Note: the PDK is modified. The flow below ran on ASAP7 with modified .lib files, in which the cells' delays, pin capacitances and power were randomly rescaled. The results are therefore not those of the original ASAP7. The other PDK files (.lef, .gds, wire RC) are unchanged.

## src/rtl/serial_add_sub_if.sv

```systemverilog
// serial_add_sub operand/result bundle.
// master issues start with operands; slave returns the result.
interface serial_add_sub_if #(
   parameter int WIDTH = 8
);
   logic             start;
   logic             mode;
   logic [WIDTH-1:0] a;
   logic [WIDTH-1:0] b;
   logic             busy;
   logic             done;
   logic [WIDTH-1:0] result;
   logic             cout;
   logic             overflow;

   modport master (
      output start, mode, a, b,
      input  busy, done, result, cout, overflow
   );

   modport slave (
      input  start, mode, a, b,
      output busy, done, result, cout, overflow
   );
endinterface

```

## src/rtl/serial_add_sub.sv

```systemverilog
// Bit-serial two's-complement add/subtract, LSB first.
// One full-adder cell with a registered carry; WIDTH cycles per op.
module serial_add_sub #(
   parameter int WIDTH = 8
) (
   input logic             clk,
   input logic             rst,
   serial_add_sub_if.slave bus
);

   localparam int CW = $clog2(WIDTH) + 1;

   typedef enum logic [1:0] {
      IDLE  = 2'd0,
      SHIFT = 2'd1,
      DONE  = 2'd2
   } state_t;

   state_t           state, state_n;

   logic [WIDTH-1:0] a_sr, a_sr_n;
   logic [WIDTH-1:0] b_sr, b_sr_n;
   logic [WIDTH-1:0] r_sr, r_sr_n;
   logic [WIDTH-1:0] res_q, res_n;
   logic [CW-1:0]    cnt, cnt_n;
   logic             mode_q, mode_n;
   logic             carry, carry_n;
   logic             cout_q, cout_n;
   logic             ovf_q, ovf_n;
   logic             busy_q, busy_n;
   logic             done_q, done_n;

   logic             bit_a, bit_b;
   logic             s, c;
   logic             last;
   logic             load;

   // single full-adder cell; subtract inverts b and seeds carry with 1
   always_comb begin
      bit_a = a_sr[0];
      bit_b = b_sr[0] ^ mode_q;
      s     = bit_a ^ bit_b ^ carry;
      c     = (bit_a & bit_b) | (bit_a & carry) | (bit_b & carry);
      last  = (cnt == CW'(WIDTH - 1));
      load  = bus.start && ((state == IDLE) || (state == DONE));
   end

   always_ff @(posedge clk or posedge rst) begin
      if (rst) state <= IDLE;
      else     state <= state_n;
   end

   always_comb begin
      state_n = state;
      a_sr_n  = a_sr;
      b_sr_n  = b_sr;
      r_sr_n  = r_sr;
      res_n   = res_q;
      cnt_n   = cnt;
      mode_n  = mode_q;
      carry_n = carry;
      cout_n  = cout_q;
      ovf_n   = ovf_q;
      done_n  = 1'b0;

      unique case (state)
         IDLE, DONE: begin
            state_n = IDLE;
            if (load) begin
               state_n = SHIFT;
               a_sr_n  = bus.a;
               b_sr_n  = bus.b;
               mode_n  = bus.mode;
               carry_n = bus.mode;
               cnt_n   = '0;
            end
         end
         SHIFT: begin
            a_sr_n  = a_sr >> 1;
            b_sr_n  = b_sr >> 1;
            r_sr_n  = (r_sr >> 1) | (WIDTH'(s) << (WIDTH - 1));
            carry_n = c;
            cnt_n   = cnt + CW'(1);
            if (last) begin
               state_n = DONE;
               res_n   = r_sr_n;
               cout_n  = c;
               // carry still holds the carry into the MSB here
               ovf_n   = carry ^ c;
               done_n  = 1'b1;
            end
         end
         default: state_n = IDLE;
      endcase

      busy_n = (state_n == SHIFT);
   end

   always_ff @(posedge clk or posedge rst) begin
      if (rst) begin
         a_sr   <= '0;
         b_sr   <= '0;
         r_sr   <= '0;
         res_q  <= '0;
         cnt    <= '0;
         mode_q <= 1'b0;
         carry  <= 1'b0;
         cout_q <= 1'b0;
         ovf_q  <= 1'b0;
         busy_q <= 1'b0;
         done_q <= 1'b0;
      end else begin
         a_sr   <= a_sr_n;
         b_sr   <= b_sr_n;
         r_sr   <= r_sr_n;
         res_q  <= res_n;
         cnt    <= cnt_n;
         mode_q <= mode_n;
         carry  <= carry_n;
         cout_q <= cout_n;
         ovf_q  <= ovf_n;
         busy_q <= busy_n;
         done_q <= done_n;
      end
   end

   assign bus.busy     = busy_q;
   assign bus.done     = done_q;
   assign bus.result   = res_q;
   assign bus.cout     = cout_q;
   assign bus.overflow = ovf_q;

endmodule

```

## src/flat_wrapper.sv

```systemverilog
// flat-port wrapper written by rule: the top's interface ports become plain ports
module serial_add_sub_flat 
#(
   parameter int WIDTH = 8
)
  (clk, rst, bus_start, bus_mode, bus_a, bus_b, bus_busy, bus_done, bus_result, bus_cout, bus_overflow);
  serial_add_sub_if #(.WIDTH(WIDTH)) bus_i ();
  input logic clk;
  input logic rst;
  input wire logic [$bits(bus_i.start)-1:0] bus_start;
  input wire logic [$bits(bus_i.mode)-1:0] bus_mode;
  input wire logic [$bits(bus_i.a)-1:0] bus_a;
  input wire logic [$bits(bus_i.b)-1:0] bus_b;
  output wire logic [$bits(bus_i.busy)-1:0] bus_busy;
  output wire logic [$bits(bus_i.done)-1:0] bus_done;
  output wire logic [$bits(bus_i.result)-1:0] bus_result;
  output wire logic [$bits(bus_i.cout)-1:0] bus_cout;
  output wire logic [$bits(bus_i.overflow)-1:0] bus_overflow;
  assign bus_i.start = bus_start;
  assign bus_i.mode = bus_mode;
  assign bus_i.a = bus_a;
  assign bus_i.b = bus_b;
  assign bus_busy = bus_i.busy;
  assign bus_done = bus_i.done;
  assign bus_result = bus_i.result;
  assign bus_cout = bus_i.cout;
  assign bus_overflow = bus_i.overflow;
  serial_add_sub #(.WIDTH(WIDTH)) u_core (.clk(clk), .rst(rst), .bus(bus_i));
endmodule
```

## config.mk

```make
export PLATFORM = asap7
export DESIGN_NAME = serial_add_sub_flat
export DESIGN_NICKNAME = d
export VERILOG_FILES = /design/src/rtl/serial_add_sub_if.sv /design/src/rtl/serial_add_sub.sv /design/src/flat_wrapper.sv
export SDC_FILE = /design/constraint.sdc
export NUM_CORES = 1
export LEC_CHECK = 0
export BC_NLDM_LIB_FILES = /design/modified/asap7sc7p5t_AO_RVT_FF_nldm_211120.lib /design/modified/asap7sc7p5t_INVBUF_RVT_FF_nldm_220122.lib /design/modified/asap7sc7p5t_OA_RVT_FF_nldm_211120.lib /design/modified/asap7sc7p5t_SIMPLE_RVT_FF_nldm_211120.lib /design/modified/asap7sc7p5t_SEQ_RVT_FF_nldm_220123.lib
export BUFFER_PORTS_ARGS = -buffer_cell BUFx2_ASAP7_75t_R
export CORE_MARGIN = 2.5
export CORE_UTILIZATION = 50
export CORNER = BC
export CTS_CLUSTER_DIAMETER = 30
export DETAILED_ROUTE_END_ITERATION = 16
export PLACE_DENSITY_LB_ADDON = 0.25
export SETUP_SLACK_MARGIN = 5.0
export SYNTH_ARGS = -nofsm -noshare
export SYNTH_HDL_FRONTEND = slang
export SYNTH_SLANG_ARGS = --single-unit
```

## constraint.sdc

```tcl
# times in ps, capacitances in fF
create_clock -name clk -period 220 [get_ports clk]
set_input_delay 0 -clock clk [delete_from_list [all_inputs] [get_ports clk]]
set_output_delay 0 -clock clk [all_outputs]
set_load 10 [all_outputs]
```

## asap7_excerpts/config.mk

```make
# Some lines of asap7/config.mk
# A value set with ?= is a default, which the design's own settings replace.
export DONT_USE_CELLS          = *x1p*_ASAP7* *xp*_ASAP7*
export DONT_USE_CELLS          += SDF* ICG*
export PLACE_DENSITY ?= 0.60
export MIN_ROUTING_LAYER       ?= M2
export MIN_CLK_ROUTING_LAYER   ?= M4
export MAX_ROUTING_LAYER       ?= M7
```

## asap7_excerpts/tech.lef

```lef
# Some lines of asap7/lef/asap7_tech_1x_201209.lef
LAYER M1
  TYPE ROUTING ;
  DIRECTION VERTICAL ;
  PITCH 0.036 ;
  WIDTH 0.018 ;
END M1
LAYER M2
  TYPE ROUTING ;
  DIRECTION HORIZONTAL ;
  WIDTH 0.018 ;
  PITCH 0.045 0.036 ;
END M2
LAYER M3
  TYPE ROUTING ;
  DIRECTION VERTICAL ;
  PITCH 0.036 ;
  WIDTH 0.018 ;
END M3
LAYER M4
  TYPE ROUTING ;
  DIRECTION HORIZONTAL ;
  PITCH 0.048 ;
  WIDTH 0.024 ;
END M4
LAYER M5
  TYPE ROUTING ;
  DIRECTION VERTICAL ;
  PITCH 0.048 ;
  WIDTH 0.024 ;
END M5
LAYER M6
  TYPE ROUTING ;
  DIRECTION HORIZONTAL ;
  PITCH 0.064 ;
  WIDTH 0.032 ;
END M6
LAYER M7
  TYPE ROUTING ;
  DIRECTION VERTICAL ;
  PITCH 0.064 ;
  WIDTH 0.032 ;
  TYPE ROUTING ;
  DIRECTION VERTICAL ;
END M7
# Some lines of asap7/lef/asap7sc7p5t_28_R_1x_220121a.lef
SITE asap7sc7p5t
  CLASS CORE ;
  SIZE 0.054 BY 0.270 ;
END asap7sc7p5t
```

## asap7_excerpts/setRC.tcl

```tcl
# Some lines of asap7/setRC.tcl
# Resistance in kohm and capacitance in fF, per um of wire. Final timing uses extracted values instead.
set_layer_rc -layer M2 -resistance 4.62311E-02 -capacitance 1.84542E-01
set_layer_rc -layer M3 -resistance 3.63251E-02 -capacitance 1.53955E-01
set_layer_rc -layer M4 -resistance 2.03083E-02 -capacitance 1.89434E-01
set_layer_rc -layer M5 -resistance 1.93005E-02 -capacitance 1.71593E-01
set_layer_rc -layer M6 -resistance 1.18619E-02 -capacitance 1.76146E-01
set_layer_rc -layer M7 -resistance 1.25311E-02 -capacitance 1.47030E-01
set_wire_rc -signal -resistance 3.23151E-02 -capacitance 1.73323E-01
set_wire_rc -clock -resistance 5.13971E-02 -capacitance 1.44549E-01
```

## asap7_excerpts/modified/cells.lib

```liberty
/* Modified .lib (not the original ASAP7 values) */
/* An excerpt, not the whole library; the values are the modified ones that the flow read. It holds,
   for a selection of cell families, the type with the most total area after synthesis of the first
   run. Some cells of the worst setup path after synthesis of the first run are included. Delay
   tables are given for some arcs of that path, cut to the rows and columns near its slews and
   loads. Of an arc's conditions, only those that set its delay on the path are kept. Further tables
   are examples, with their first few index points only. Units and nominal conditions, the same in
   each file, are given once. Everything else is left out. */
/* /design/modified/asap7sc7p5t_AO_RVT_FF_nldm_211120.lib (modified) */
library (asap7sc7p5t_AO_RVT_FF_nldm_211120) {
  delay_model : table_lookup;
  capacitive_load_unit (1,ff);
  leakage_power_unit : "1pW";
  time_unit : "1ps";
  voltage_unit : "1V";
  nom_voltage : 0.77;
  lu_table_template (delay_template_7x7_x1) {
    variable_1 : input_net_transition;
    variable_2 : total_output_net_capacitance;
  }
  cell (AO221x2_ASAP7_75t_R) {
    area : 0.16038;
    leakage_power () {
      value : 127.614;
    }
    pin (Y) {
      direction : output;
      function : "(A1 * A2) + (B1 * B2) + (C)";
      max_capacitance : 92.16;
      timing () {
        related_pin : "B1";
        timing_sense : positive_unate;
        timing_type : combinational;
        when : "(A1 * !A2 * B2 * !C)";
        cell_rise (delay_template_7x7_x1) {
          index_1 ("5, 10");
          index_2 ("1.44, 2.88, 5.76");
          values ( \
            "11.7002, 13.353, 16.0764", \
            "12.4853, 14.2001, 16.8087" \
          );
        }
      }
    }
    pin (A1) {
      direction : input;
      capacitance : 0.518705;
    }
    pin (A2) {
      direction : input;
      capacitance : 0.484535;
    }
    pin (B1) {
      direction : input;
      capacitance : 0.564923;
    }
    pin (B2) {
      direction : input;
      capacitance : 0.53176;
    }
    pin (C) {
      direction : input;
      capacitance : 0.528658;
    }
  }
}
/* /design/modified/asap7sc7p5t_INVBUF_RVT_FF_nldm_220122.lib (modified) */
library (asap7sc7p5t_INVBUF_RVT_FF_nldm_211120) {
  lu_table_template (delay_template_7x7_x1) {
    variable_1 : input_net_transition;
    variable_2 : total_output_net_capacitance;
  }
  power_lut_template (power_template_7x7_x1) {
    variable_1 : input_transition_time;
    variable_2 : total_output_net_capacitance;
  }
  cell (BUFx6f_ASAP7_75t_R) {
    area : 0.1458;
    leakage_power () {
      value : 247.883;
    }
    pin (Y) {
      direction : output;
      function : "A";
      max_capacitance : 184.32;
      timing () {
        related_pin : "A";
        timing_sense : positive_unate;
        timing_type : combinational;
        cell_rise (delay_template_7x7_x1) {
          index_1 ("5, 10");
          index_2 ("2.88, 5.76, 11.52");
          values ( \
            "9.83805, 11.3329, 13.9179", \
            "11.2246, 12.7119, 15.2744" \
          );
        }
      }
    }
    pin (A) {
      direction : input;
      capacitance : 1.49314;
    }
  }
  cell (INVx1_ASAP7_75t_R) {
    area : 0.04374;
    leakage_power () {
      value : 40.4441;
    }
    pin (Y) {
      direction : output;
      function : "!A";
      max_capacitance : 46.08;
      timing () {
        related_pin : "A";
        timing_sense : negative_unate;
        timing_type : combinational;
        cell_rise (delay_template_7x7_x1) {
          index_1 ("5, 10");
          index_2 ("0.72, 1.44");
          values ( \
            "3.29476, 4.54755", \
            "4.23236, 5.61434" \
          );
        }
      }
      internal_power () {
        related_pin : "A";
        rise_power (power_template_7x7_x1) {
          index_1 ("5, 10");
          index_2 ("0.72, 1.44, 2.88");
          values ( \
            "0.226365, 0.233135, 0.23869", \
            "0.217951, 0.222025, 0.226149" \
          );
        }
      }
    }
    pin (A) {
      direction : input;
      capacitance : 0.546973;
    }
  }
}
/* /design/modified/asap7sc7p5t_OA_RVT_FF_nldm_211120.lib (modified) */
library (asap7sc7p5t_OA_RVT_FF_nldm_211120) {
  lu_table_template (delay_template_7x7_x1) {
    variable_1 : input_net_transition;
    variable_2 : total_output_net_capacitance;
  }
  power_lut_template (power_template_7x7_x1) {
    variable_1 : input_transition_time;
    variable_2 : total_output_net_capacitance;
  }
  cell (OA21x2_ASAP7_75t_R) {
    area : 0.10206;
    leakage_power () {
      value : 162.198;
    }
    pin (Y) {
      direction : output;
      function : "(A1 * B) + (A2 * B)";
      max_capacitance : 92.16;
      timing () {
        related_pin : "B";
        timing_sense : positive_unate;
        timing_type : combinational;
        when : "(A1 * !A2)";
        cell_rise (delay_template_7x7_x1) {
          index_1 ("20, 40, 80");
          index_2 ("1.44, 2.88");
          values ( \
            "18.3637, 20.833", \
            "21.0616, 23.5953", \
            "24.9446, 27.5294" \
          );
        }
      }
      internal_power () {
        related_pin : "B";
        when : "(!A1 * A2)";
        rise_power (power_template_7x7_x1) {
          index_1 ("5, 10, 20");
          index_2 ("1.44, 2.88, 5.76");
          values ( \
            "0.35376, 0.370131, 0.388374", \
            "0.344147, 0.359432, 0.378645", \
            "0.336398, 0.347336, 0.354074" \
          );
        }
      }
    }
    pin (A1) {
      direction : input;
      capacitance : 0.51942;
    }
    pin (A2) {
      direction : input;
      capacitance : 0.544732;
    }
    pin (B) {
      direction : input;
      capacitance : 0.53451;
    }
  }
}
/* /design/modified/asap7sc7p5t_SIMPLE_RVT_FF_nldm_211120.lib (modified) */
library (asap7sc7p5t_SIMPLE_RVT_FF_nldm_250407) {
  lu_table_template (delay_template_7x7) {
    variable_1 : input_net_transition;
    variable_2 : total_output_net_capacitance;
  }
  cell (AND3x1_ASAP7_75t_R) {
    area : 0.08748;
    cell_leakage_power : 61.2582;
    leakage_power () {
      value : 61.2582;
    }
    pin (Y) {
      direction : output;
      function : "(A * B * C)";
      max_capacitance : 46.08;
      timing () {
        related_pin : "A";
        timing_sense : positive_unate;
        timing_type : combinational;
        cell_rise (delay_template_7x7) {
          index_1 ("5, 10");
          index_2 ("0.72, 1.44");
          values ( \
            "15.5534, 18.0812", \
            "16.7933, 19.3071" \
          );
        }
      }
    }
    pin (A) {
      direction : input;
      capacitance : 0.496525;
    }
    pin (B) {
      direction : input;
      capacitance : 0.46546;
    }
    pin (C) {
      direction : input;
      capacitance : 0.490517;
    }
  }
  cell (FAx1_ASAP7_75t_R) {
    area : 0.20412;
    cell_leakage_power : 167.244;
    leakage_power () {
      value : 167.244;
    }
    pin (CON) {
      direction : output;
      function : "(!A * !B) + (!A * !CI) + (!B * !CI)";
      max_capacitance : 46.08;
      timing () {
        related_pin : "A";
        timing_sense : negative_unate;
        timing_type : combinational;
        cell_rise (delay_template_7x7) {
          index_1 ("5, 10, 20");
          index_2 ("0.72, 1.44, 2.88");
          values ( \
            "7.44443, 9.44778, 13.4104", \
            "8.16221, 10.1723, 14.1467", \
            "9.47523, 11.4852, 15.4696" \
          );
        }
      }
    }
    pin (SN) {
      direction : output;
      function : "(A * B * !CI) + (A * !B * CI) + (!A * B * CI) + (!A * !B * !CI)";
      max_capacitance : 46.08;
    }
    pin (A) {
      direction : input;
      capacitance : 2.06371;
    }
    pin (B) {
      direction : input;
      capacitance : 2.2644;
    }
    pin (CI) {
      direction : input;
      capacitance : 1.6678;
    }
  }
  cell (NAND2x1_ASAP7_75t_R) {
    area : 0.08748;
    cell_leakage_power : 68.6414;
    leakage_power () {
      value : 68.6414;
    }
    pin (Y) {
      direction : output;
      function : "(!A) + (!B)";
      max_capacitance : 46.08;
      timing () {
        related_pin : "A";
        timing_sense : negative_unate;
        timing_type : combinational;
        cell_rise (delay_template_7x7) {
          index_1 ("10, 20, 40");
          index_2 ("0.72, 1.44, 2.88");
          values ( \
            "8.2667, 10.0392, 13.4876", \
            "10.819, 12.928, 16.5123", \
            "14.5134, 17.2239, 21.8941" \
          );
        }
      }
    }
    pin (A) {
      direction : input;
      capacitance : 0.809235;
    }
    pin (B) {
      direction : input;
      capacitance : 0.810412;
    }
  }
  cell (NOR2x1_ASAP7_75t_R) {
    area : 0.08748;
    cell_leakage_power : 44.4967;
    leakage_power () {
      value : 44.4967;
    }
    pin (Y) {
      direction : output;
      function : "(!A * !B)";
      max_capacitance : 46.08;
      timing () {
        related_pin : "A";
        timing_sense : negative_unate;
        timing_type : combinational;
        cell_rise (delay_template_7x7) {
          index_1 ("5, 10");
          index_2 ("0.72, 1.44, 2.88");
          values ( \
            "4.25595, 5.44087, 7.75843", \
            "5.02041, 6.24315, 8.57231" \
          );
        }
      }
    }
    pin (A) {
      direction : input;
      capacitance : 0.871552;
    }
    pin (B) {
      direction : input;
      capacitance : 0.883352;
    }
  }
  cell (OR5x1_ASAP7_75t_R) {
    area : 0.11664;
    cell_leakage_power : 78.0473;
    leakage_power () {
      value : 78.0473;
    }
    pin (Y) {
      direction : output;
      function : "(A) + (B) + (C) + (D) + (E)";
      max_capacitance : 46.08;
      timing () {
        related_pin : "A";
        timing_sense : positive_unate;
        timing_type : combinational;
        cell_rise (delay_template_7x7) {
          index_1 ("5, 10, 20");
          index_2 ("0.72, 1.44");
          values ( \
            "9.84944, 11.6092", \
            "11.0975, 12.857", \
            "13.1621, 14.9405" \
          );
        }
      }
    }
    pin (A) {
      direction : input;
      capacitance : 0.482239;
    }
    pin (B) {
      direction : input;
      capacitance : 0.444106;
    }
    pin (C) {
      direction : input;
      capacitance : 0.442403;
    }
    pin (D) {
      direction : input;
      capacitance : 0.442748;
    }
    pin (E) {
      direction : input;
      capacitance : 0.477402;
    }
  }
  cell (TIEHIx1_ASAP7_75t_R) {
    area : 0.04374;
    cell_leakage_power : 1.23673;
    leakage_power () {
      value : 1.23673;
    }
    pin (H) {
      direction : output;
      function : "1";
    }
  }
  cell (XOR2x2_ASAP7_75t_R) {
    area : 0.16038;
    cell_leakage_power : 219.231;
    leakage_power () {
      value : 219.231;
    }
    pin (Y) {
      direction : output;
      function : "(A * !B) + (!A * B)";
      max_capacitance : 92.16;
      timing () {
        related_pin : "A";
        timing_sense : non_unate;
        timing_type : combinational;
        cell_rise (delay_template_7x7) {
          index_1 ("5, 10");
          index_2 ("1.44, 2.88, 5.76");
          values ( \
            "14.552, 16.1806, 18.953", \
            "15.4763, 17.1075, 19.8794" \
          );
        }
      }
    }
    pin (A) {
      direction : input;
      capacitance : 0.836494;
    }
    pin (B) {
      direction : input;
      capacitance : 0.908662;
    }
  }
}
/* /design/modified/asap7sc7p5t_SEQ_RVT_FF_nldm_220123.lib (modified) */
library (asap7sc7p5t_SEQ_RVT_FF_nldm_220123) {
  lu_table_template (delay_template_7x7) {
    variable_1 : input_net_transition;
    variable_2 : total_output_net_capacitance;
  }
  power_lut_template (passive_power_template_7x1) {
    variable_1 : input_transition_time;
  }
  cell (DFFASRHQNx1_ASAP7_75t_R) {
    area : 0.37908;
    leakage_power () {
      value : 244.059;
    }
    pin (QN) {
      direction : output;
      function : "IQN";
      max_capacitance : 46.08;
      timing () {
        related_pin : "CLK";
        timing_sense : non_unate;
        timing_type : rising_edge;
        cell_fall (delay_template_7x7) {
          index_1 ("5, 10");
          index_2 ("1.44, 2.88, 5.76");
          values ( \
            "35.5878, 41.1458, 49.6231", \
            "36.9406, 42.4992, 50.9739" \
          );
        }
      }
    }
    pin (CLK) {
      direction : input;
      capacitance : 0.39749;
      internal_power () {
        when : "(!D * !RESETN * !SETN * !QN)";
        rise_power (passive_power_template_7x1) {
          index_1 ("5, 10");
          values ( \
            "0.54189, 0.534049" \
          );
        }
      }
    }
    pin (D) {
      direction : input;
      capacitance : 0.492509;
    }
    pin (RESETN) {
      direction : input;
      capacitance : 0.634298;
    }
    pin (SETN) {
      direction : input;
      capacitance : 0.919923;
    }
    ff (IQN,IQNN) {
      clear : "!SETN";
      clocked_on : "CLK";
      next_state : "!D";
      preset : "!RESETN";
    }
  }
}
```

Results with the modified .lib:
# ---- Yosys cells after proc, flatten, opt, wreduce, memory -nomap -nowiden
# Index checks and enable logic that the tools add are counted.
dict set report classes {
  reduce_logical 8
  eq_ne 5
  n_addsub 1
  muxes 13
  bitwise 10
}
# cell n
set ops {}
lappend ops {{8-bit one-hot mux with 2 select lines} 2}
lappend ops {{8-bit two-way mux} 2}
lappend ops {{7-bit by 8-bit bitwise OR with 8-bit output} 1}
lappend ops {{4-bit one-hot mux with 2 select lines} 1}
lappend ops {{2-bit AND reduction} 3}
lappend ops {{4-bit by 1-bit adder with 4-bit output, second input constant} 1}
lappend ops {{2-bit by 1-bit equality test with 1-bit output, second input constant} 2}
lappend ops {{4-bit by 3-bit equality test with 1-bit output, second input constant} 1}
lappend ops {{1-bit two-way mux} 4}
lappend ops {{4-bit two-way mux} 1}
lappend ops {{2-bit one-hot mux with 2 select lines} 1}
lappend ops {{1-bit bitwise XOR} 4}
lappend ops {{1-bit bitwise AND} 3}
lappend ops {{2-bit equality test, second input constant} 1}
lappend ops {{2-bit logical NOT} 1}
lappend ops {{2-bit two-way mux} 1}
lappend ops {{2-bit by 1-bit != test with 1-bit output, second input constant} 1}
lappend ops {{1-bit bitwise OR} 2}
lappend ops {{1-bit one-hot mux with 2 select lines} 1}
lappend ops {{2-bit nonzero test} 1}
lappend ops {{2-bit OR reduction} 1}
lappend ops {{1-bit logical AND} 1}
lappend ops {{1-bit logical OR} 1}
dict set report word_totals {
  out_inout_bits 12
  in_bits 20
  elab_cells 49
  regBits 44
}

# ---- Depth between registers and ports, before layout
# Gate-level depths: netlist of the first run.
dict set report logic_depth {
  ltp_word 6
  mapped_depth 5
}

# ---- Least setup slack after synthesis of the first run
# Ideal clock, no wire load.
dict set report synth_timing {
  path_type {flip-flop to flip-flop}
  from {register u_core.state[0]}
  to {register u_core.a_sr[0]}
  setup_slack_ps 89.1
  arrival_ps 118.1
  path_stages_with_launch 6
  setup_time_ps 12.7
  n_path_buf 2
  path_cell_list {DFFASRHQNx1 NAND2x1 OA21x2 BUFx6f BUFx6f AO221x2}
}
dict set report synth_between {
  elab_chain_cells 5
  elab_cells_between_ends 10
}
# item line
set synth_lines {}
lappend synth_lines {{start: declaration} serial_add_sub.sv:19} ;# state_t state, state_n;
lappend synth_lines {{start signal: assignment} serial_add_sub.sv:50} ;# else state <= state_n;
lappend synth_lines {{2-bit equality test or 2-bit logical NOT (tied branches)} {serial_add_sub.sv:45, serial_add_sub.sv:66}}
lappend synth_lines {{1-bit logical OR} serial_add_sub.sv:45} ;# load = bus.start && ((state == IDLE) || (state == DONE));
lappend synth_lines {{1-bit logical AND} serial_add_sub.sv:45}
lappend synth_lines {{2-bit by 1-bit != test with 1-bit output (no source line)} -}
lappend synth_lines {{2-bit AND reduction (no source line)} -}
lappend synth_lines {{end signal: assignment} serial_add_sub.sv:113} ;# a_sr <= a_sr_n;
lappend synth_lines {{end: declaration} serial_add_sub.sv:21} ;# logic [WIDTH-1:0] a_sr, a_sr_n;
# Several ways; a longest one is shown, not always the timed one.
# A chain may end at the register's enable or synchronous reset.

# ---- Worst setup path in the final report of the first run
dict set report layout_timing {
  from {register u_core.state[0]}
  to {register u_core.res_q[4], in the netlist u_core.bus.result[4]}
}
dict set report layout_between {
  elab_chain_cells 2
}
# item line
set layout_lines {}
lappend layout_lines {{2-bit by 1-bit equality test with 1-bit output} serial_add_sub.sv:66} ;# unique case (state)
lappend layout_lines {{2-bit AND reduction (no source line)} -}
lappend layout_lines {{end signal: assignment} serial_add_sub.sv:116} ;# res_q <= res_n;
lappend layout_lines {{end: declaration} serial_add_sub.sv:24} ;# logic [WIDTH-1:0] res_q, res_n;
# No other way between the ends.

# ---- The excerpt's cells in the synthesized netlist of the first run
# cell_type n area_um2
set synth_cell_usage {}
lappend synth_cell_usage {DFFASRHQNx1 41 15.542}
lappend synth_cell_usage {OA21x2 19 1.939}
lappend synth_cell_usage {INVx1 41 1.793}
lappend synth_cell_usage {AND3x1 17 1.487}
lappend synth_cell_usage {AO221x2 9 1.443}
lappend synth_cell_usage {OR5x1 10 1.166}
lappend synth_cell_usage {BUFx6f 7 1.021}
lappend synth_cell_usage {XOR2x2 2 0.321}
lappend synth_cell_usage {FAx1 1 0.204}
lappend synth_cell_usage {NAND2x1 2 0.175}
lappend synth_cell_usage {NOR2x1 1 0.087}
lappend synth_cell_usage {TIEHIx1 1 0.044}
lappend synth_cell_usage {{types not in the excerpt (14)} 36 4.141}
lappend synth_cell_usage {total 187 29.364}

# ---- Worst setup path after synthesis of the first run, arc by arc
# Ideal clock, no wire load.
dict set report synth_path_start {
  path_type {flip-flop to flip-flop}
  launch_clk_at_ps 0.0
}
# cell_type pins edges input_transition_ps fanout load_fF cell_delay_ps
set synth_path_arcs {}
lappend synth_path_arcs {DFFASRHQNx1 {CLK to QN} {rise to fall} 0.0 3 4.34 44.1}
lappend synth_path_arcs {NAND2x1 {A to Y} {fall to rise} 29.7 5 2.79 18.9}
lappend synth_path_arcs {OA21x2 {B to Y} {rise to rise} 22.9 1 1.49 18.8}
lappend synth_path_arcs {BUFx6f {A to Y} {rise to rise} 8.8 10 6.82 12.9}
lappend synth_path_arcs {BUFx6f {A to Y} {rise to rise} 9.0 10 5.71 12.4}
lappend synth_path_arcs {AO221x2 {B1 to Y} {rise to rise} 8.0 1 0.49 11.1}
dict set report synth_path_end {
  arrival_ps 118.1
  t_required_ps 207.3
  setup_slack_ps 89.1
}

Results with the modified .lib:
==> metrics, run 1 <==
status finished, final reports clean; Synth-to-Final Area Change 29.7%; crit path cell chain BUFx3 -> INVx4 -> AND5x2 -> OA21x2; synthesized area per cell 0.157 um2; RSZ-0062 raised after global routing false; CTS tree done; M3 GRT Util 0.0920; Die X 12.7 um; IO buf count 31; FILL cells 286; Max-cap violations 0; gr busiest metal M2; Slew @ Worst Pin 136 ps; H-tree depth 2; IO Pins 32; Layout Nets 327; share of layout cells above drive strength 1 0.436; Hold Path Class primary input to flip-flop; WP data required 243 ps; Core Box Area 55.5 um2; M2 Use GR 0.102; pwr dens 49,500 mW/mm2; cell count after synthesis 187; sequential power share 0.435; CTS Buf Count 5; Die ar. 160 um2; clk_skew 2.97 ps; Post-route DRC 0; die span in y 12.7 um; ys async rst share 1.00; Setup Crit Path Kind flip-flop to flip-flop; Crit Path Max Fanout 26; clk slew on worst S/H paths 21 ps; global-route usage over all layers 0.0472; global route total overflow 0; M4 track demand over resource 0.0127; Vias 2,200; Fin Setup TNS 0 ps; CP arrival 175 ps; Max IR drop VDD 0.0105 V; Slew Viols, Final 0; period utilisation layout 0.692; relative slew slack 0.574; DRT antenna net count 0; Worst Setup End Kind flip-flop; hold_ws 3.91 ps; combinational share of power 0.496; Synth area leaders DFFASRHQNx1 53%, OA21x2 6.6%, INVx1 6.1%; global-route wire length before repair 1000 um; # rows 27; min-delay src bus_a[0]; Placer Congestion 0.537; later-pin clock latency in the skew report 34 ps; worst hold stages 5; Clk pwr share 0.070; Max Root-Sink Buffers 2; internal power 1.32 mW; DRC violation total after the first TritonRoute iteration 121; max frequency 6570 MHz; synthesis-stage register bit count 41; vias in the first global route 2,097; post-synth cell types 26; HPWL Detailed 388 um; Post-synth top flop DFFASRHQNx1; Routed WL 602 um; Switching Share 0.303; synthesized area 29.4 um2; CTS sink count 41; crit start category flip-flop; CP max-delay cell DFFASRHQNx1; Pre-antenna DRT Iters 3; Post-CTS Resized 0; Root Driver BUFx2; count of final setup violators 0; WL/cell 1.67 um; final hold violation count 0; largest net degree at the start of global routing 42; Psw 0.572 mW; R2R cell count 4; Worst setup startpoint u_core.state[0]; post-synthesis cell type with the largest combined area DFFASRHQNx1; Ys Warns 1; ant diodes 0; max incr delay on CP 43 ps; Lkg Pwr 19.2 nW; Seq/Total Area, Yosys 0.529; top-area cell type share of the netlist area 0.529; Starting Density 0.529; synth cell count leaders 41 x DFFASRHQNx1, 41 x INVx1, 19 x OA21x2; RR Startpoint u_core.state[0]; Via density 6.09; final worst path period need 152 ps
[final timing paths]
| kind | end | slack, ps |
|---|---|---|
| worst max-delay path | u_core.bus.result[4] | 68 |
| worst min-delay path | u_core.a_sr[0] | 4 |
| worst max register to register | u_core.bus.result[4] | 68 |
| worst min register to register | u_core.a_sr[1] | 34 |
| max in group asynchronous | u_core.cnt[0] | 188 |
| min in group asynchronous | u_core.b_sr[0] | 4 |
[state kept, by name, summed over array words and instances, names as in the netlist]
signal / count
u_core.a_sr: 8
u_core.b_sr: 8
u_core.bus.cout: 1
u_core.bus.done: 1
u_core.bus.overflow: 1
u_core.bus.result: 8
u_core.carry: 1
u_core.cnt: 4
u_core.mode_q: 1
u_core.r_sr: 7
u_core.state: 1
[placed cells by master, fill, tap and decap left out]
| cell | count |
|---|---|
| OR5x1 | 10 |
| OA211x2 | 1 |
| INVx1 | 42 |
| NOR2x1 | 1 |
| AND5x2 | 1 |
| NAND2x1 | 2 |
| AO221x1 | 6 |
| XOR2x2 | 2 |
| AO21x1 | 3 |
| OR3x1 | 7 |
| BUFx2 | 89 |
| OA21x2 | 19 |
| AO221x2 | 9 |
| AO32x1 | 2 |
| DFFASRHQNx1 | 41 |
| OR3x2 | 1 |
| BUFx3 | 2 |
| FAx1 | 1 |
| AO31x2 | 2 |
| OR3x4 | 1 |
| AND3x1 | 17 |
| BUFx4f | 2 |
| TIEHIx1 | 41 |
| INVx2 | 1 |
| INVx4 | 1 |
| AND2x2 | 2 |
| OA31x2 | 1 |
[per-layer routing]
metal,routed length (um),vias to the layer above,part of all wire
M4,51,35,0.085
M3,291,128,0.48
M1,-,837,-
M7,0,-,0
M6,0,0,0
M2,220,1200,0.37
M5,38,0,0.063
[power by group through the flow]
stage | Clock, mW | Combinational, mW | Sequential [mW]
2_1_floorplan | 0 | 0.844 | 0.831
3_5_place_dp | 0 | 0.898 | 0.836
4_1_cts | 0.134 | 0.935 | 0.821
6_report | 0.132 | 0.935 | 0.820
3_3_place_gp | 0 | 0.892 | 0.833
5_1_grt | 0.142 | 0.972 | 0.827
[per-stage QoR]
stage / cell area [um2] / setup slack, ps / power, mW / std cells / util
floorplan: 31.1 / 89.1 / 1.68 / 227 / -
global placement: 33.6 / 75.6 / 1.72 / 300 / 0.605
detailed placement: 33.6 / 73.5 / 1.73 / 300 / 0.605
CTS: 38.1 / 70.7 / 1.89 / 361 / 0.686
global route: 38.1 / 62.2 / 1.94 / 361 / 0.686
finish: 38.1 / 67.7 / 1.89 / 361 / 0.686
[critical path, delay by kind of cell (launching register included)]
kind,cells,cell delay (ps)
AOI/OAI and AO/OA,1,20
buffers and inverters,2,34
DFF,1,43
and+or+nand+nor,1,38
[cells by family after synthesis]
| group | synth area share |
|---|---|
| XOR/XNOR | 0.0109 |
| AND/OR/NAND/NOR | 0.144 |
| buffers and inverters | 0.118 |
| AO/OA/AOI/OAI | 0.189 |
| other | 0.00149 |
| adder cells (fa/ha/maj) | 0.00695 |
| flip-flops | 0.529 |
[layout make-up]
class / instances / area [um2] / area share
well taps: 54 / 1.57 / 0.0413
repair buffers: 86 / 6.30 / 0.165
clock buffers: 7 / 0.598 / 0.0157
multi-input cells: 88 / 10.3 / 0.271
clock inverters: 1 / 0.0437 / 0.00115
flip-flops and latches: 41 / 15.5 / 0.408
inverters: 43 / 1.94 / 0.0509
tie cells: 41 / 1.79 / 0.0471
[repair_timing]
| action | CTS | global route |
|---|---|---|
| setup buffers | 0 | 0 |
| hold buffers | 53 | 0 |
| endpoints found under the hold margin | 61 | 0 |
(Power assumes the default switching activity.)
==> inputs of run 2 (changes only) <==
Settings changed: ABC_AREA set to 1.
Clock period 220 ps to 120 ps, I/O delays scaled along.
Results with the modified .lib:
==> run 2 against run 1 <==
Routed wire length is 0.50% lower. First-iteration DRC count is 45% lower. Sequential share of layout area is 3.0 points lower. Sequential cell count stayed put. Die area is 3.0% higher. Clock power is 61% higher. Cell count is 9.1% higher. Critical path depth is 1 higher. Critical path type unchanged.
==> metrics, run 2 <==
CTS tree done; CTS Buf Count 5 (unchanged); count of final setup violators 0 (unchanged); Synth-to-Final Area Change 33.4%; Layout Nets 360 (+10%); Pre-antenna DRT Iters 2 (-1); pwr dens 85,900 mW/mm2 (+73%); WP data required 142 ps (-101 ps); Post-synth top flop DFFASRHQNx1; CP arrival 135 ps (-40 ps); synth cell count leaders 48 x INVx1, 41 x DFFASRHQNx1, 33 x NOR2x1; crit start category flip-flop; global route total overflow 0 (unchanged); Placer Congestion 0.526 (-2.1%); IO buf count 31 (unchanged); clk_skew 3.00 ps (+0.0320 ps); top-area cell type share of the netlist area 0.504 (-0.0248); relative slew slack 0.746 (+0.171); Worst Setup End Kind flip-flop; Synth area leaders DFFASRHQNx1 50%, NOR2x1 9.4%, AOI22x1 8.0%; die span in y 12.8 um (+1.5%); max incr delay on CP 42 ps (about the same); most frequent CP cell XOR2x2; cell count after synthesis 203 (+8.6%); total power 3.53 mW (+87%); Die X 12.8 um (+1.5%); Via density 5.39 (-11%); Max IR drop VDD 0.0188 V (+79%); synthesis-stage register bit count 41 (unchanged); global-route usage over all layers 0.0473 (about the same); Setup Crit Path Kind flip-flop to flip-flop; share of layout cells above drive strength 1 0.346 (-0.0903); period utilisation layout 0.941 (+0.248); Routed WL 599 um (-0.50%); final hold violation count 0 (unchanged); RR Startpoint u_core.b_sr[0]; IO Pins 32 (unchanged); Post-route DRC 0 (unchanged); CTS sink count 41 (unchanged); # rows 28 (+3.7%); Crit Path Max Fanout 3 (-88%); Seq/Total Area, Yosys 0.504 (-0.0248); Hold Path Class primary input to flip-flop; Core Box Area 58.8 um2 (+5.9%); Lkg Pwr 19.6 nW (+2.0%); delay-heaviest family, CP flip-flops; Vias 2,125 (-3.4%); Ys Warns 1 (unchanged); Max-cap violations 0 (unchanged); Die ar. 165 um2 (+3.0%); H-tree depth 2 (unchanged); Max Root-Sink Buffers 2 (unchanged); Slew Viols, Final 0 (unchanged); Starting Density 0.524 (-0.00496); RSZ-0062 raised after global routing true; largest net degree at the start of global routing 42 (unchanged); post-synthesis cell type with the largest combined area DFFASRHQNx1; CP max-delay cell DFFASRHQNx1; synthesized area 30.8 um2 (+4.9%); ant diodes 0 (unchanged); Fin Setup TNS 0 ps (unchanged); synthesized area per cell 0.152 um2 (-3.4%); r2r setup slk 7 ps (-61 ps); global-route wire length before repair 1020 um (+1.4%); commonest non-fill, non-tap cell in the layout BUFx2; post-synth cell types 21 (-19%); final worst path period need 113 ps (-39.4 ps); later-pin clock latency in the skew report 34 ps (about the same); DRC violation total after the first TritonRoute iteration 67 (-45%); clk slew on worst S/H paths 20 ps (about the same); WL/cell 1.52 um (-8.8%); HPWL Detailed 407 um (+4.9%); most common cell in the netlist INVx1; Worst setup startpoint u_core.b_sr[0]; DRT antenna net count 0 (unchanged); ys async rst share 1.00 (unchanged); most frequent cells in the layout 93 x BUFx2, 48 x INVx1, 41 x DFFASRHQNx1, 41 x TIEHIx1, 33 x NOR2x1; Root Driver BUFx2; vias in the first global route 2,157 (+2.9%); Slew @ Worst Pin 81.3 ps (-54.8 ps); status finished, final reports clean; max frequency 8860 MHz (+35%); crit path cell chain XOR2x2 -> FAx1 -> XOR2x2 -> NOR3x1 -> NOR2x1; min-delay src bus_a[4]; Bufs and invs on worst path 0 (-2)
run 2: changes by cell type after synthesis, sizes merged, moves of 10 or more:
cell	before	now
AO221	15	0
NOR2	1	38
NOR3	0	10
AOI22	0	17
OA21	19	0
OR5	10	0
OAI21	0	15
AND3	17	0
run 2: power by group:
group	internal, mW	total, mW	switching (mW)
combinational	0.784	1.80	1.01
clock	0.0750	0.213	0.138
sequential	1.37	1.52	0.147
total	2.23	3.53	1.30
run 2: cells by family (layout without fill, tap and decap cells):
group                      Yosys count  in the layout  synth area share
adders and majority gates            1              1           0.00663
buffers and inverters               60            155             0.107
DFF                                 41             41             0.504
and+or+nand+nor                     49             49             0.174
xor gates and xnor gates             4              4            0.0208
AOI/OAI and AO/OA                   47             47             0.185
other                                1             41           0.00142
run 2: area by class of cell:
class	instances	area [um2]
Tap cell	56	1.63
Timing Repair Buffer	97	7.32
Sequential cell	41	15.5
Tie cell	41	1.79
Multi-Input combinational cell	101	11.9
Inverter	52	2.41
Clock buffer	6	0.481
Fill cell	311	17.7
run 2: final timing paths:
| path | to | cells after the start |
|---|---|---|
| max in group asynchronous | u_core.bus.result[3] | 5 |
| min | u_core.a_sr[4] | 6 |
| max reg2reg | u_core.bus.overflow | 5 |
| min in group asynchronous | u_core.b_sr[6] | 5 |
| max | u_core.bus.overflow | 5 |
| min reg2reg | u_core.b_sr[4] | 1 |
run 2: repair_timing:
item	CTS	global route
endpoints found under the hold margin	61	0
setup buffers	0	2
gates resized for setup	0	1
hold buffers	57	0
endpoints found under the setup margin	0	8
run 2: through the flow:
step	instances	setup slack [ps]	utilization	area, um2	hold slack, ps
floorplan	243	8.34	-	32.6	-3.37
global placement	329	11.2	0.617	36.3	7.69
detailed placement	329	10.0	0.617	36.3	7.81
CTS	392	6.51	0.696	40.9	1.34
global route	394	3.69	0.699	41.1	1.01
finish	394	7.13	0.699	41.1	2.09
run 2: worst min-delay path, delay by kind of cell:
kind | cells | cell delay [ps]
buffers and inverters | 4 | 41
AOI/OAI and AO/OA | 2 | 7
run 2: routing by layer:
metal | up-vias | part of all wire | wire [um] | GRT usage
M1 | 849 | - | - | -
M5 | 0 | 0.055 | 33 | 0.0191
M3 | 112 | 0.51 | 307 | 0.0966
M7 | - | 0 | 0 | 0
M6 | 0 | 0 | 0 | 0
M4 | 26 | 0.088 | 53 | 0.0181
M2 | 1138 | 0.34 | 205 | 0.0959
==> inputs of run 3 (changes only) <==
Settings changed: CAP_MARGIN set to 15, REMOVE_ABC_BUFFERS set to 1.
Results with the modified .lib:
==> run 3 against run 2 <==
Combinational power rose by 3%. Core utilization rose by 1.8 points. Clock power rose by 13%. Largest cell class unchanged. Routed wire length fell by 1.3%. Critical endpoint unchanged. Setup slack improved by 0.68 ps. Highest routed layer unchanged. Design area rose by 2.6%. Sequential share of layout area fell by 0.96 points.
==> metrics, run 3 (synthesized netlist as in run 2, its figures left out) <==
global-route usage over all layers 0.0440 (-0.00326); post-place setup slack 7.83 ps (-2.16 ps); vias in the first global route 2,083 (-3.4%); count of final setup violators 0 (unchanged); # rows 28 (unchanged); Worst Setup End Kind flip-flop; Synth-to-Final Area Change 36.8%; global-route wire length before repair 946 um (-6.9%); HPWL Detailed 398 um (-2.3%); Placer Congestion 0.521 (-0.86%); Lkg Pwr 20.8 nW (+6.2%); fin area 42.2 um2 (+2.6%); crit path cell chain XOR2x2 -> FAx1 -> XOR2x2 -> NOR3x1 -> NOR2x1; clk slew on worst S/H paths 21 ps (about the same); status finished, final reports clean; CTS sink count 41 (unchanged); Starting Density 0.524 (unchanged); max incr delay on CP 43 ps (about the same); Setup Crit Path Kind flip-flop to flip-flop; largest net degree at the start of global routing 28 (-33%); R2R cell count 5 (unchanged); IO buf count 31 (unchanged); Core Box Area 58.8 um2 (unchanged); most frequent cells in the layout 95 x BUFx2, 49 x INVx1, 41 x DFFASRHQNx1, 41 x TIEHIx1, 33 x NOR2x1; Max-cap violations 0 (unchanged); H-tree depth 2 (unchanged); pwr dens 85,400 mW/mm2 (-0.54%); die span in y 12.8 um (unchanged); Max IR drop VDD 0.0174 V (-7.1%); Slew Viols, Final 0 (unchanged); CP max-delay cell DFFASRHQNx1; IO Pins 32 (unchanged); most frequent CP cell XOR2x2; Layout Nets 369 (+2.5%); final hold violation count 0 (unchanged); CTS tree done; later-pin clock latency in the skew report 33 ps (about the same); Crit Path Max Fanout 3 (unchanged); Setup WS post-layout 7.81 ps (+0.678 ps); Die ar. 165 um2 (unchanged); RSZ-0062 raised after global routing false; share of layout cells above drive strength 1 0.364 (+0.0177); period utilisation layout 0.935 (-0.00565); global route total overflow 0 (unchanged); ant diodes 0 (unchanged); Post-route DRC 0 (unchanged); Die X 12.8 um (unchanged); CP arrival 135 ps (about the same); Pre-antenna DRT Iters 4 (+2); Vias 2,165 (+1.9%); commonest non-fill, non-tap cell in the layout BUFx2; crit start category flip-flop; Max Root-Sink Buffers 2 (unchanged); worst hold stages 6 (unchanged); M4 wire len 37 um (-30%); Slew @ Worst Pin 34.0 ps (-47.3 ps); Root Driver BUFx2; DRT antenna net count 0 (unchanged); hold_ws 0.773 ps (-1.31 ps); DRC violation total after the first TritonRoute iteration 38 (-43%); Routed WL 591 um (-1.3%); post-route insts no fill 405 (+2.8%); placed insts 329 (unchanged); DP Area 36.3 um2 (+0.16%); CTS Buf Count 5 (unchanged); routed length on M2 207 um (+0.98%); WP data required 142 ps (about the same); relative slew slack 0.894 (+0.148); Hold Path Class primary input to flip-flop; clk_skew 3.37 ps (+0.368 ps); final worst path period need 112 ps (-0.678 ps); Via density 5.35 (-0.88%); WL/cell 1.46 um (-4.0%); M3 wire length 316 um (+2.9%); max frequency 8910 MHz (+0.60%)
-- run 3: path summary, 6_finish.rpt --
kind | from | endpoint | slack [ps]
max | u_core.b_sr[0] | u_core.bus.overflow | 8
min | bus_b[7] | u_core.b_sr[7] | 0.8
max reg2reg | u_core.b_sr[0] | u_core.bus.overflow | 8
min reg2reg | u_core.b_sr[4] | u_core.b_sr[4] | 32
max in group asynchronous | rst | u_core.bus.result[3] | 91
min in group asynchronous | rst | u_core.state[0] | 11
-- run 3: per-layer routing --
| layer | vias to the layer above | share of wire | track usage |
|---|---|---|---|
| M7 | - | 0 | 0 |
| M6 | 0 | 0 | 0 |
| M5 | 0 | 0.051 | 0.0218 |
| M4 | 26 | 0.063 | 0.0104 |
| M3 | 91 | 0.53 | 0.0919 |
| M2 | 1179 | 0.35 | 0.0893 |
| M1 | 869 | - | - |
-- run 3: final cells by class --
class,instances,area [um2]
tie,41,1.79
clock buffer,7,0.598
tap,56,1.63
fill,290,16.6
timing repair buffer,106,8.22
clock inverter,1,0.0437
multi-input combinational,101,11.9
inverter,52,2.41
sequential,41,15.5
-- run 3: worst max-delay path: cells and delay by family (launching register included) --
family / cells / cell delay (ps)
flops: 1 / 43
xor+xnor: 2 / 36
fa+ha+maj: 1 / 11
simple gates: 2 / 11
-- run 3: repair_timing --
item | CTS | global route
endpoints found under the hold margin | 37 | 0
pin swaps | 0 | 2
resized for setup | 0 | 2
setup buffers | 1 | 8
hold buffers | 59 | 0
setup endpoints to repair | 9 | 10
-- run 3: report_power, final --
part / internal, mW / switching, mW / total [mW]
clock: 0.0969 / 0.144 / 0.241
combinational: 0.820 / 1.03 / 1.85
sequential: 1.37 / 0.140 / 1.51
-- run 3: per-stage QoR --
step | util | setup TNS [ps] | total power [mW]
after floorplan | - | -208 | 2.97
after global placement | 0.618 | 0 | 3.23
after detailed placement | 0.618 | 0 | 3.25
after CTS | 0.703 | 0 | 3.55
after global routing | 0.717 | 0 | 3.71
final | 0.717 | 0 | 3.60
